`config.mk`:
```
export PLATFORM = asap7
export DESIGN_NAME = fx_delay_pipe
export DESIGN_NICKNAME = d
export VERILOG_FILES = /design/src/rtl/fx_pipe_pkg.sv /design/src/rtl/fx_pipe_stage.sv /design/src/rtl/fx_delay_pipe.sv
export SDC_FILE = /design/constraint.sdc
export NUM_CORES = 1
export LEC_CHECK = 0
export ABC_AREA = 1
export ABC_CLOCK_PERIOD_IN_PS = 399
export BUFFER_PORTS_ARGS = -buffer_cell BUFx4_ASAP7_75t_R
export CORE_ASPECT_RATIO = 0.8
export CORE_UTILIZATION = 35
export CORNER = TC
export DETAILED_ROUTE_END_ITERATION = 8
export SYNTH_ARGS = -nofsm -noshare
export SYNTH_HDL_FRONTEND = slang
export SYNTH_HIERARCHICAL = 1
export SYNTH_MINIMUM_KEEP_SIZE = 0
export SYNTH_SLANG_ARGS = --single-unit
```
`constraint.sdc`:
```
# times in ps, capacitances in fF
create_clock -name clk -period 399 [get_ports clk]
set_input_delay 19.95 -clock clk [delete_from_list [all_inputs] [get_ports clk]]
set_output_delay 19.95 -clock clk [all_outputs]
set_load 5 [all_outputs]
```
`src/rtl/fx_pipe_pkg.sv`:
```
// fx_pipe_pkg: shared constants, stage type and sizing helper for the fixed-point delay pipe.
package fx_pipe_pkg;
   localparam int FX_DELAY_MAX_DEPTH = 64;
   localparam int FX_DATA_W = 13;
   typedef struct packed {
      logic                 vld;
      logic [FX_DATA_W-1:0] data;
   } fx_stage_t;
   function automatic int clog2(input int v);
      int r;
      r = 0;
      while ((1 << r) < v) r++;
      return r;
   endfunction
endpackage

```
`src/rtl/fx_pipe_stage.sv`:
```
// fx_pipe_stage: one elastic register stage; advances when empty or when its successor advances.
module fx_pipe_stage
   import fx_pipe_pkg::*;
#(
   parameter int WIDTH = FX_DATA_W
) (
   input  logic             clk,
   input  logic             rst,
   input  logic             flush,
   input  logic             src_vld,
   input  logic [WIDTH-1:0] src_data,
   input  logic             nxt_adv,
   output logic             vld,
   output logic [WIDTH-1:0] data,
   output logic             adv
);
   assign adv = !vld | nxt_adv;
   // bubbles move only the valid bit so the data register stays quiet
   always_ff @(posedge clk or posedge rst)
      if (rst) begin
         vld  <= 1'b0;
         data <= '0;
      end else if (flush) vld <= 1'b0;
      else if (adv) begin
         vld <= src_vld;
         if (src_vld) data <= src_data;
      end
endmodule

```
`src/rtl/fx_delay_pipe.sv`:
```
// fx_delay_pipe: elastic, bubble-collapsing DEPTH-stage delay line with occupancy count and flush.
module fx_delay_pipe
   import fx_pipe_pkg::*;
#(
   parameter int WIDTH = 13,
   parameter int DEPTH = 1,
   parameter int CNT_W = 7
) (
   input  logic             clk,
   input  logic             rst,
   input  logic             i_flush,
   input  logic [WIDTH-1:0] i_data,
   input  logic             i_valid,
   output logic             i_ready,
   output logic [WIDTH-1:0] o_data,
   output logic             o_valid,
   input  logic             o_ready,
   output logic [CNT_W-1:0] o_count
);
   if (DEPTH < 0 || DEPTH > FX_DELAY_MAX_DEPTH || CNT_W < clog2(DEPTH + 1)) begin : g_bad_cfg
      $error("fx_delay_pipe: DEPTH out of range or CNT_W too narrow");
   end
   if (DEPTH == 0) begin : g_bypass
      logic unused;
      assign unused  = ^{i_flush, clk, rst};
      assign o_data  = i_data;
      assign o_valid = i_valid;
      assign i_ready = o_ready;
      assign o_count = '0;
   end else begin : g_pipe
      // entry 0 is the input port, entry k+1 is the output of stage k
      logic             v [DEPTH+1];
      logic [WIDTH-1:0] d [DEPTH+1];
      logic             a [DEPTH+1];
      logic [CNT_W-1:0] count;
      logic             in_x, out_x;
      assign v[0]     = i_valid;
      assign d[0]     = i_data;
      assign a[DEPTH] = o_ready;
      for (genvar k = 0; k < DEPTH; k++) begin : g_stage
         fx_pipe_stage #(.WIDTH(WIDTH)) u_stage (
            .clk      (clk),
            .rst      (rst),
            .flush    (i_flush),
            .src_vld  (v[k]),
            .src_data (d[k]),
            .nxt_adv  (a[k+1]),
            .vld      (v[k+1]),
            .data     (d[k+1]),
            .adv      (a[k])
         );
      end
      assign i_ready = a[0] & !i_flush;
      assign o_valid = v[DEPTH];
      assign o_data  = d[DEPTH];
      assign in_x    = i_valid & i_ready;
      assign out_x   = o_valid & o_ready;
      assign o_count = count;
      always_ff @(posedge clk or posedge rst)
         if (rst) count <= '0;
         else if (i_flush) count <= '0;
         else count <= count + CNT_W'(in_x) - CNT_W'(out_x);
   end
endmodule

```
`asap7_excerpts/config.mk`:
```
# Some lines of asap7/config.mk
# The design's config.mk overrides what is set with ?=.
export DONT_USE_CELLS          = *x1p*_ASAP7* *xp*_ASAP7*
export DONT_USE_CELLS          += SDF* ICG*
export PLACE_DENSITY ?= 0.60
export MIN_ROUTING_LAYER       ?= M2
export MIN_CLK_ROUTING_LAYER   ?= M4
export MAX_ROUTING_LAYER       ?= M7
```
`asap7_excerpts/tech.lef`:
```
# Some lines of asap7/lef/asap7_tech_1x_201209.lef
LAYER M2
  TYPE ROUTING ;
  DIRECTION HORIZONTAL ;
  WIDTH 0.018 ;
  PITCH 0.045 0.036 ;
END M2
LAYER M3
  TYPE ROUTING ;
  DIRECTION VERTICAL ;
  PITCH 0.036 ;
  WIDTH 0.018 ;
END M3
LAYER M4
  TYPE ROUTING ;
  DIRECTION HORIZONTAL ;
  PITCH 0.048 ;
  WIDTH 0.024 ;
END M4
LAYER M5
  TYPE ROUTING ;
  DIRECTION VERTICAL ;
  PITCH 0.048 ;
  WIDTH 0.024 ;
END M5
LAYER M6
  TYPE ROUTING ;
  DIRECTION HORIZONTAL ;
  PITCH 0.064 ;
  WIDTH 0.032 ;
END M6
LAYER M7
  TYPE ROUTING ;
  DIRECTION VERTICAL ;
  PITCH 0.064 ;
  WIDTH 0.032 ;
  TYPE ROUTING ;
  DIRECTION VERTICAL ;
END M7
# Some lines of asap7/lef/asap7sc7p5t_28_R_1x_220121a.lef
SITE asap7sc7p5t
  CLASS CORE ;
  SIZE 0.054 BY 0.270 ;
END asap7sc7p5t
```
`asap7_excerpts/setRC.tcl`:
```
# Some lines of asap7/setRC.tcl
# Resistance in kohm and capacitance in fF, per um of wire. Final timing uses extracted values instead.
set_layer_rc -layer M2 -resistance 4.62311E-02 -capacitance 1.84542E-01
set_layer_rc -layer M3 -resistance 3.63251E-02 -capacitance 1.53955E-01
set_layer_rc -layer M4 -resistance 2.03083E-02 -capacitance 1.89434E-01
set_layer_rc -layer M5 -resistance 1.93005E-02 -capacitance 1.71593E-01
set_layer_rc -layer M6 -resistance 1.18619E-02 -capacitance 1.76146E-01
set_layer_rc -layer M7 -resistance 1.25311E-02 -capacitance 1.47030E-01
set_wire_rc -signal -resistance 3.23151E-02 -capacitance 1.73323E-01
set_wire_rc -clock -resistance 5.13971E-02 -capacitance 1.44549E-01
```
`asap7_excerpts/cells.lib`:
```
/* Parts of the Liberty data used for synthesis and timing (excerpt, values as in the source). It
   holds, for a selection of cell families, the type with the most instances after synthesis of the
   first run. Some cells of the worst setup path after synthesis of the first run are included.
   Delay tables are given for some arcs of that path. Of an arc's conditions, only those that set
   its delay on the path are kept. Units and nominal conditions, the same in each file, are given
   once. Everything else is left out. */
/* asap7/lib/NLDM/asap7sc7p5t_AO_RVT_TT_nldm_211120.lib.gz */
library (asap7sc7p5t_AO_RVT_TT_nldm_211120) {
  delay_model : table_lookup;
  capacitive_load_unit (1,ff);
  leakage_power_unit : "1pW";
  time_unit : "1ps";
  voltage_unit : "1V";
  input_threshold_pct_fall : 50;
  input_threshold_pct_rise : 50;
  nom_temperature : 25;
  nom_voltage : 0.7;
  output_threshold_pct_fall : 50;
  output_threshold_pct_rise : 50;
  slew_lower_threshold_pct_fall : 10;
  slew_lower_threshold_pct_rise : 10;
  slew_upper_threshold_pct_fall : 90;
  slew_upper_threshold_pct_rise : 90;
  operating_conditions (PVT_0P7V_25C) {
    process : 1;
    temperature : 25;
    voltage : 0.7;
  }
  cell (AOI21x1_ASAP7_75t_R) {
    area : 0.11664;
    leakage_power () {
      value : 126.959;
    }
    pin (Y) {
      direction : output;
      function : "(!A1 * !B) + (!A2 * !B)";
    }
    pin (A1) {
      direction : input;
      capacitance : 1.11252;
      rise_capacitance : 1.09883;
      fall_capacitance : 1.11252;
    }
    pin (A2) {
      direction : input;
      capacitance : 0.963289;
      rise_capacitance : 0.963289;
      fall_capacitance : 0.962465;
    }
    pin (B) {
      direction : input;
      capacitance : 1.13437;
      rise_capacitance : 1.13437;
      fall_capacitance : 1.1324;
    }
  }
}
/* asap7/lib/NLDM/asap7sc7p5t_INVBUF_RVT_TT_nldm_220122.lib.gz */
library (asap7sc7p5t_INVBUF_RVT_TT_nldm_211120) {
  cell (INVx1_ASAP7_75t_R) {
    area : 0.04374;
    leakage_power () {
      value : 51.1588;
    }
    pin (Y) {
      direction : output;
      function : "!A";
    }
    pin (A) {
      direction : input;
      capacitance : 0.619928;
      rise_capacitance : 0.619928;
      fall_capacitance : 0.619647;
    }
  }
}
/* asap7/lib/NLDM/asap7sc7p5t_SEQ_RVT_TT_nldm_220123.lib */
library (asap7sc7p5t_SEQ_RVT_TT_nldm_220123) {
  cell (DFFASRHQNx1_ASAP7_75t_R) {
    area : 0.37908;
    leakage_power () {
      value : 288.555;
    }
    pin (QN) {
      direction : output;
      function : "IQN";
    }
    pin (CLK) {
      direction : input;
      capacitance : 0.462899;
      rise_capacitance : 0.462899;
      fall_capacitance : 0.461096;
    }
    pin (D) {
      direction : input;
      capacitance : 0.561679;
      rise_capacitance : 0.561679;
      fall_capacitance : 0.558755;
    }
    pin (RESETN) {
      direction : input;
      capacitance : 0.73979;
      rise_capacitance : 0.73979;
      fall_capacitance : 0.737324;
    }
    pin (SETN) {
      direction : input;
      capacitance : 1.07945;
      rise_capacitance : 1.07724;
      fall_capacitance : 1.07945;
    }
    ff (IQN,IQNN) {
      clear : "!SETN";
      clocked_on : "CLK";
      next_state : "!D";
      preset : "!RESETN";
    }
  }
}
/* asap7/lib/NLDM/asap7sc7p5t_SIMPLE_RVT_TT_nldm_211120.lib.gz */
library (asap7sc7p5t_SIMPLE_RVT_TT_nldm_211120) {
  lu_table_template (delay_template_7x7_x1) {
    variable_1 : input_net_transition;
    variable_2 : total_output_net_capacitance;
  }
  cell (FAx1_ASAP7_75t_R) {
    area : 0.20412;
    pin (CON) {
      direction : output;
      function : "(!A * !B) + (!A * !CI) + (!B * !CI)";
      timing () {
        related_pin : "CI";
        timing_sense : negative_unate;
        timing_type : combinational;
        when : "(!A * B)";
        cell_rise (delay_template_7x7_x1) {
          index_1 ("5, 10, 20, 40, 80, 160, 320");
          index_2 ("0.72, 1.44, 2.88, 5.76, 11.52, 23.04, 46.08");
          values ( \
            "18.5292, 24.3588, 35.7799, 58.4032, 103.493, 193.529, 373.62", \
            "20.0723, 25.8776, 37.3081, 60.1437, 105.255, 195.299, 375.353", \
            "23.0903, 28.9828, 40.3977, 63.193, 108.287, 198.24, 378.392", \
            "29.4827, 35.5839, 47.0042, 69.6555, 114.823, 204.723, 384.704", \
            "38.4409, 46.6601, 60.2238, 83.0802, 127.573, 217.715, 398.184", \
            "50.8361, 61.5532, 79.7082, 108.747, 155.583, 244.996, 424.536", \
            "67.4513, 81.5754, 105.874, 144.815, 205.82, 300.854, 479.231" \
          );
        }
      }
    }
    pin (SN) {
      direction : output;
      function : "(A * B * !CI) + (A * !B * CI) + (!A * B * CI) + (!A * !B * !CI)";
    }
    pin (A) {
      direction : input;
      capacitance : 1.82696;
      rise_capacitance : 1.82329;
      fall_capacitance : 1.82696;
    }
    pin (B) {
      direction : input;
      capacitance : 1.99671;
      rise_capacitance : 1.99586;
      fall_capacitance : 1.99671;
    }
    pin (CI) {
      direction : input;
      capacitance : 1.49446;
      rise_capacitance : 1.4923;
      fall_capacitance : 1.49446;
    }
  }
  cell (NOR2x2_ASAP7_75t_R) {
    area : 0.1458;
    pin (Y) {
      direction : output;
      function : "(!A * !B)";
      timing () {
        related_pin : "A";
        timing_sense : negative_unate;
        timing_type : combinational;
        cell_rise (delay_template_7x7_x1) {
          index_1 ("5, 10, 20, 40, 80, 160, 320");
          index_2 ("1.44, 2.88, 5.76, 11.52, 23.04, 46.08, 92.16");
          values ( \
            "9.42473, 12.3153, 18.0024, 29.2776, 51.7681, 96.7169, 186.599", \
            "10.9319, 13.8412, 19.5567, 30.8409, 53.3391, 98.3042, 188.183", \
            "13.3093, 16.5588, 22.3175, 33.6461, 56.1678, 101.148, 191.059", \
            "16.4824, 20.3832, 27.1956, 38.9716, 61.5099, 106.616, 196.553", \
            "20.5685, 25.7308, 34.2541, 48.2989, 72.3096, 117.356, 207.345", \
            "25.0246, 32.1889, 43.6669, 61.4673, 90.4907, 138.681, 228.939", \
            "29.5983, 39.4457, 55.1439, 79.2723, 115.73, 174.693, 270.315" \
          );
        }
      }
    }
    pin (A) {
      direction : input;
      capacitance : 1.93079;
      rise_capacitance : 1.86264;
      fall_capacitance : 1.93079;
    }
    pin (B) {
      direction : input;
      capacitance : 2.05083;
      rise_capacitance : 2.05083;
      fall_capacitance : 2.04352;
    }
  }
  cell (NOR3x1_ASAP7_75t_R) {
    area : 0.16038;
    leakage_power () {
      value : 93.686;
    }
    pin (Y) {
      direction : output;
      function : "(!A * !B * !C)";
    }
    pin (A) {
      direction : input;
      capacitance : 1.31584;
      rise_capacitance : 1.31584;
      fall_capacitance : 1.31276;
    }
    pin (B) {
      direction : input;
      capacitance : 1.27821;
      rise_capacitance : 1.22697;
      fall_capacitance : 1.27821;
    }
    pin (C) {
      direction : input;
      capacitance : 1.2352;
      rise_capacitance : 1.17855;
      fall_capacitance : 1.2352;
    }
  }
}
```
Cells and area after synthesis of the first run, for the excerpt's cell types:

Instances and area
* INVx1: number 23, area 1.006 um^2
* DFFASRHQNx1: number 21, area 7.961 um^2
* AOI21x1: number 17, area 1.983 um^2
* NOR3x1: number 16, area 2.566 um^2
* NOR2x2: number 14, area 2.041 um^2
* FAx1: number 1, area 0.204 um^2
* types not in the excerpt (22): number 70, area 7.844 um^2
* all cells: number 162, area 23.605 um^2

Slew, load and delay along the worst setup path after synthesis of the first run:

OpenSTA, ideal clock, no wires.

* path type: reg-to-reg
* clock arrival at the launching flip-flop: 0.0 ps

Arc by arc
* DFFASRHQNx1: timing arc CLK -> QN, edges rise -> fall, slew at the input 0.0 ps, load capacitance 2.55 fF, cell delay 63.4 ps
* NOR2x2: timing arc A -> Y, edges fall -> rise, slew at the input 35.8 ps, load capacitance 9.40 fF, cell delay 33.5 ps
* INVx6: timing arc A -> Y, edges rise -> fall, slew at the input 47.2 ps, load capacitance 6.19 fF, cell delay 15.8 ps
* BUFx12f: timing arc A -> Y, edges fall -> fall, slew at the input 17.5 ps, load capacitance 12.34 fF, cell delay 23.4 ps
* NAND3x1: timing arc B -> Y, edges fall -> rise, slew at the input 12.8 ps, load capacitance 3.63 fF, cell delay 26.9 ps
* NOR2x1: timing arc B -> Y, edges rise -> fall, slew at the input 44.5 ps, load capacitance 0.62 fF, cell delay 15.2 ps
* INVx1: timing arc A -> Y, edges fall -> rise, slew at the input 15.3 ps, load capacitance 1.85 fF, cell delay 15.2 ps
* AO21x1: timing arc A1 -> Y, edges rise -> rise, slew at the input 20.0 ps, load capacitance 1.21 fF, cell delay 22.2 ps
* INVx1: timing arc A -> Y, edges rise -> fall, slew at the input 16.2 ps, load capacitance 1.49 fF, cell delay 12.3 ps
* FAx1: timing arc CI -> CON, edges fall -> rise, slew at the input 13.9 ps, load capacitance 2.57 fF, cell delay 36.1 ps
* INVx1: timing arc A -> Y, edges rise -> fall, slew at the input 66.8 ps, load capacitance 1.42 fF, cell delay 21.6 ps
* AO32x1: timing arc A3 -> Y, edges fall -> fall, slew at the input 24.3 ps, load capacitance 1.56 fF, cell delay 39.0 ps
* AO21x1: timing arc A1 -> Y, edges fall -> fall, slew at the input 17.4 ps, load capacitance 1.01 fF, cell delay 24.8 ps
* NOR2x1: timing arc B -> Y, edges fall -> rise, slew at the input 11.8 ps, load capacitance 0.56 fF, cell delay 9.5 ps

* arrival time: 358.9 ps
* required time: 379.1 ps
* slack: 20.2 ps

==> flow_summary.yaml, run 1 <==
run_status:
  status: "finished, final reports clean"
sta:
  skew_ps: 3.21
  min_period_ps: 375
  slew-limit-headroom_pct: 61.9
  tightest_slew_ps: 122
  slew_viol_final: 0
  min_period_over_period_pct: 93.9
  max_freq_mhz: 2670
  rsz0062_at_grt: "false"
  whs_ps: 1.36
  post-route-worst-setup-slack_ps: 24.2
  finalHoldViolations: 0
  tns_ps: 0
  finalSetupViolations: 0
global_route:
  gr-usage-all-layers_pct: 5.17
  grt_max_degree: 17
  grt_pass1_wl_um: 679
  globalRoute.totalOverflow: 0
  grt_pass1_vias: 1514
clocking:
  h-tree-depth: 1
  cts_made_buffers: 3
  clk_pin_slew_ps: 38
  clk_latency_ps: 48
  cts.sinks: 21
  postCtsSetupBuffers: 0
  cts_resized: 0
  cts_max_path_buffers: 2
  root_buffer: "BUFx2"
  hold_buffers: 16
  cts_tree: "built"
critical_path:
  critPathLaunchType: "flop"
  ff2ff_path_depth: 12
  critPathCaptureType: "flop"
  required_ps: 436
  cp_max_fo: 16
  worstSetupPathType: "reg2reg"
  crit_arrival_ps: 412
floorplan:
  rows: 26
  core_um2: 64.1
  die_area_um2: 104
  die_x_um: 11.2
  initial_utilization_pct: 36.8
  ios: 40
  die_h_um: 9.35
route:
  drt_pre_antenna_iters: 2
  wirelength_um: 412
  drc: 0
  drt_iter0_drc: 50
  m4_length_um: 30
  wl_per_cell_um: 1.45
  m2Wirelength_um: 181
  detail-route-antenna-nets: 0
  vias: 1524
  viasPerCell: 5.35
  m3WireLength_um: 173
cells_and_area:
  antenna_cells: 0
  drive_gt1_share_pct: 43.8
  stdcell_count: 285
  finish.utilization_pct: 47.3
  fin_nets: 253
  area_growth_pct: 28.4
synthesis:
  yosysTopAreaCellShare_pct: 33.7
  async_flop_share_pct: 100
  yosys.area.top_type: "DFFASRHQNx1"
  synthCells: 162
  yosysSeqAreaShare_pct: 33.7
  synth_cell_type_count: 28
  syn_area_um2: 23.6
  synth.area.top_cells: "DFFASRHQNx1 34%, NOR3x1 11%, NOR2x2 8.6%"
  yosys_warnings: 33
  ys_ff_latch: 21
  syn_area_per_cell_um2: 0.146
  synth_top_flop_cell: "DFFASRHQNx1"
  synthTopCellsByCount: "23 x INVx1, 21 x DFFASRHQNx1, 17 x AOI21x1"
  synth_most_common_cell: "INVx1"
pwr:
  cellPowerDensity_nw_per_um2: 9590
  p_leak_nw: 20.6
  peakVddDrop_uv: 1560
place:
  numPlacedInstances: 265
  place.detailed.hpwl_um: 319
  preCtsSetupSlack_ps: 27.3
  routabilityCongestion: 0.517
  portBuffers: 39
job:
  cap_violations: 0
hold_path:
  holdCritPathClass: "in2async"
## flip-flops by register name (all words and copies together) (netlist names)
register	flops
g_pipe.g_stage.u_stage/data	13
o_count	7
g_pipe.g_stage.u_stage/vld	1
## final cells by class
class                           instances  area [um^2]
Fill cell                             347         33.8
Multi-Input combinational cell         93         12.0
Tap cell                               52         1.52
Inverter                               38         2.26
Sequential cell                        21         7.96
Tie cell                               21        0.919
Clock buffer                            4        0.423
Timing Repair Buffer                   56         5.23
## cells in the final DEF, fill, tap and decap left out, types with 4 or more instances in the layout
cell type	count
AOI21x1	17
NOR2x1	9
XOR2x2	5
BUFx2	19
INVx4	9
NAND3x1	4
OAI21x1	6
NAND2x1	6
TIEHIx1	21
NOR3x1	16
NOR2x2	14
INVx2	4
INVx1	23
DFFASRHQNx1	21
BUFx4	39
## cell families after synthesis
group / share of synthesized area (%)
AOI/OAI and AO/OA: 14.1
DFF: 33.7
and+or+nand+nor: 31.1
other: 0.371
buffers and inverters: 15.1
xor gates and xnor gates: 4.76
adders and majority gates: 0.865
## routing by layer
| layer | part of all wire [%] | up-vias | GRT usage, % |
|---|---|---|---|
| M2 | 44 | 812 | 12.2 |
| M3 | 42 | 70 | 8.63 |
| M6 | 0 | 0 | 0 |
| M5 | 6.3 | 2 | 2.62 |
| M4 | 7.3 | 29 | 2.10 |
| M7 | 0 | - | 0 |
| M1 | - | 611 | - |
## worst max-delay path, stage by stage, from the launching register on
cell         delay (ps)
DFFASRHQNx1          76
NOR2x2               23
INVx6                19
NAND3x1              34
NOR2x1               16
INVx1                16
AO21x1               23
INVx1                13
FAx1                 40
INVx1                24
AO32x1               41
AO21x1               26
NOR2x1               10
## path summary, 6_finish.rpt
check                                                  start  slack (ps)                           endpoint
setup / recovery               g_pipe.g_stage[0].u_stage/vld          24                         o_count[4]
hold / removal                                           rst           1                         o_count[5]
max in group asynchronous                                rst         353      g_pipe.g_stage[0].u_stage/vld
setup reg to reg               g_pipe.g_stage[0].u_stage/vld          24                         o_count[4]
hold reg to reg            g_pipe.g_stage[0].u_stage/data[4]          69  g_pipe.g_stage[0].u_stage/data[4]
min in group clk                                   i_data[2]          10  g_pipe.g_stage[0].u_stage/data[2]
## through the flow
stage | cell area, um^2 | total power [mW]
floorplan | 24.4 | 0.220
global placement | 28.7 | 0.252
detailed placement | 28.7 | 0.252
CTS | 30.3 | 0.293
global route | 30.3 | 0.302
finish | 30.3 | 0.291
## power breakdown
group | total (mW) | switching (mW) | leakage (nW) | internal (mW)
clock network | 0.0387 | 0.0204 | 0.512 | 0.0183
logic | 0.166 | 0.0913 | 16.4 | 0.0749
registers | 0.0859 | 0.0162 | 3.73 | 0.0697
Power figures use the tool's default switching activity.
==> run 2: changes to the inputs <==
- SYNTH_HIERARCHICAL: 1 -> default
- SYNTH_MINIMUM_KEEP_SIZE: 0 -> default
==> flow_summary.yaml, run 2 <==
floorplan:
  die_area_um2: 89.8
  ios: 40
  initial_utilization_pct: 36.2
  die_x_um: 10.4
  core_um2: 53.9
  rows: 24
  die_h_um: 8.68
critical_path:
  path_cells: "INVx3 > NAND2x2 > NOR2x2 > OAI21x1 > FAx1 > NAND2x1 > OAI22x1 > XOR2x2 > NOR2x1"
  crit_arrival_ps: 362
  critical-path-top-delay-family: "simple AND/OR/NAND/NOR gates"
  critPathSlowestCell: "DFFASRHQNx1"
  critPathLaunchType: "flop"
  required_ps: 429
  crit_buf_inv: 1
  ff2ff_path_depth: 9
  critPathMaxStageDelay_ps: 85
  worstSetupPathType: "reg2reg"
  critPathCaptureType: "flop"
  cp_max_fo: 4
  path_depth: 9
cells_and_area:
  drive_gt1_share_pct: 35.3
  area_growth_pct: 36.2
  antenna_cells: 0
  fin_nets: 238
  finish.utilization_pct: 49.4
  fillers: 279
  mostFrequentLayoutCells: "39 x BUFx4, 29 x INVx1, 21 x DFFASRHQNx1, 21 x TIEHIx1"
  regMostFlops: "g_pipe.g_stage.u_stage.data"
  largest_register_ffs: 13
  final_common_cell: "BUFx4"
job:
  cap_violations: 0
sta:
  skew_ps: 4.54
  post-route-worst-setup-slack_ps: 67.7
  slew-limit-headroom_pct: 42.7
  tightest_slew_ps: 183
  rsz0062_at_grt: "false"
  min_period_ps: 331
  tns_ps: 0
  finalHoldViolations: 0
  min_period_over_period_pct: 83.0
  slew_viol_final: 0
  finalSetupViolations: 0
  max_freq_mhz: 3020
synthesis:
  synthSimpleGateAreaFrac_pct: 27.2
  synth_top_flop_cell: "DFFASRHQNx1"
  synth_xor_area_share_pct: 4.11
  synth.area.top_cells: "DFFASRHQNx1 41%, NOR2x1 8.1%, INVx1 6.5%"
  ys_ff_latch: 21
  synth_cell_type_count: 26
  syn_area_per_cell_um2: 0.135
  synth_most_common_cell: "INVx1"
  yosysSeqAreaShare_pct: 40.8
  synth_fa_ha_area_share_pct: 1.05
  synthTopCellsByCount: "29 x INVx1, 21 x DFFASRHQNx1, 18 x NOR2x1"
  synthCells: 145
  synth_compound_area_share_pct: 15.9
  yosys.area.top_type: "DFFASRHQNx1"
  yosys_warnings: 1
  async_flop_share_pct: 100
  syn_area_um2: 19.5
  synth_comb_area_leader: "simple AND/OR/NAND/NOR gates"
  yosysTopAreaCellShare_pct: 40.8
clocking:
  clk_pin_slew_ps: 36
  h-tree-depth: 1
  cts_made_buffers: 3
  cts_resized: 0
  hold_buffers: 14
  root_buffer: "BUFx2"
  cts_max_path_buffers: 2
  cts_tree: "built"
  postCtsSetupBuffers: 0
  clk_latency_ps: 47
  cts.sinks: 21
global_route:
  grt_pass1_wl_um: 629
  globalRoute.totalOverflow: 0
  grt_pass1_vias: 1372
  gr-usage-all-layers_pct: 5.28
  grt_max_degree: 28
place:
  preCtsSetupSlack_ps: 72.7
  portBuffers: 39
  place.detailed.hpwl_um: 303
  routabilityCongestion: 0.503
route:
  wl_per_cell_um: 1.35
  drt_iter0_drc: 21
  vias: 1385
  drt_pre_antenna_iters: 2
  m2Wirelength_um: 133
  m3WireLength_um: 173
  drc: 0
  viasPerCell: 5.21
  m4_length_um: 26
  wirelength_um: 359
  detail-route-antenna-nets: 0
pwr:
  pwr-share-clk_pct: 10.9
  intPower_mw: 0.144
  share_comb_of_total_power_pct: 59.3
  switching_share_pct: 45.0
  p_leak_nw: 17.7
  peakVddDrop_uv: 1790
  cellPowerDensity_nw_per_um2: 9860
  p_sw_mw: 0.118
  power_frac_seq_pct: 29.8
run_status:
  status: "finished, final reports clean"
hold_path:
  holdCritPathClass: "in2reg"
  min_path_cells: 3
==> run 2: cell types whose count changed after synthesis, sizes merged, moves of 2 or more <==
cell,previous run,this run
NOR3,16,2
AOI21,17,6
NAND2,8,14
OAI21,6,8
AO21,2,14
INV,38,33
NAND3,4,6
AND2,2,4
BUF,8,4
==> run 2: cells by family (layout without fill, tap and decap cells) <==
group,after synthesis,in the layout
AO/OA/AOI/OAI,30,30
XOR/XNOR,5,5
adder cells (fa/ha/maj),1,1
buffers and inverters,37,90
flip-flops,21,21
other,1,21
AND/OR/NAND/NOR,50,50
==> run 2: worst paths after layout <==
check | start | end | slack, ps
worst max-delay path | g_pipe.g_stage[0].u_stage.vld | o_count[6] | 68
worst min-delay path | i_flush | o_count[3] | 10
worst max register to register | g_pipe.g_stage[0].u_stage.vld | o_count[6] | 68
worst min register to register | g_pipe.g_stage[0].u_stage.data[5] | g_pipe.g_stage[0].u_stage.data[5] | 76
max in group asynchronous | rst | g_pipe.g_stage[0].u_stage.data[10] | 346
min in group asynchronous | rst | g_pipe.g_stage[0].u_stage.data[4] | 20
==> run 2: area by class of cell <==
| cell class | instances | area [um^2] | share of cell area [%] |
|---|---|---|---|
| tap | 48 | 1.40 | 5.26 |
| clock buffer | 4 | 0.292 | 1.10 |
| inverter | 33 | 1.60 | 6.03 |
| sequential | 21 | 7.96 | 29.9 |
| timing repair buffer | 53 | 5.00 | 18.8 |
| multi-input combinational | 86 | 9.42 | 35.4 |
| tie | 21 | 0.919 | 3.45 |
==> run 2: power groups by stage <==
stage / clock network, mW / logic, mW / registers (mW)
final: 0.0285 / 0.155 / 0.0781
after global routing: 0.0310 / 0.163 / 0.0792
after floorplan: 0 / 0.122 / 0.0776
after global placement: 0 / 0.153 / 0.0796
after CTS: 0.0294 / 0.157 / 0.0783
after detailed placement: 0 / 0.154 / 0.0800
==> run 2: metrics by stage <==
| step | cells | power, mW | cell area [um^2] | hold WS (ps) |
|---|---|---|---|---|
| floorplan | 165 | 0.200 | 20.4 | 27.8 |
| global placement | 248 | 0.233 | 25.3 | 52.3 |
| detailed placement | 248 | 0.234 | 25.3 | 52.4 |
| CTS | 266 | 0.264 | 26.6 | 9.66 |
| global route | 266 | 0.273 | 26.6 | 7.79 |
| finish | 266 | 0.262 | 26.6 | 10.3 |
==> run 2: worst register-to-register path, stage by stage (launching register included) <==
cell	delay [ps]
DFFASRHQNx1	85
INVx3	21
NAND2x2	23
NOR2x2	21
OAI21x1	31
FAx1	41
NAND2x1	34
OAI22x1	19
XOR2x2	30
NOR2x1	10
==> run 2: metal layers <==
metal / vias to the layer above / part of all wire (%) / GRT usage [%]
M1: 560 / - / -
M2: 720 / 37 / 11.4
M3: 71 / 48 / 10.2
M4: 34 / 7.2 / 1.95
M5: 0 / 7.2 / 2.30
M6: 0 / 0 / 0
M7: - / 0 / 0
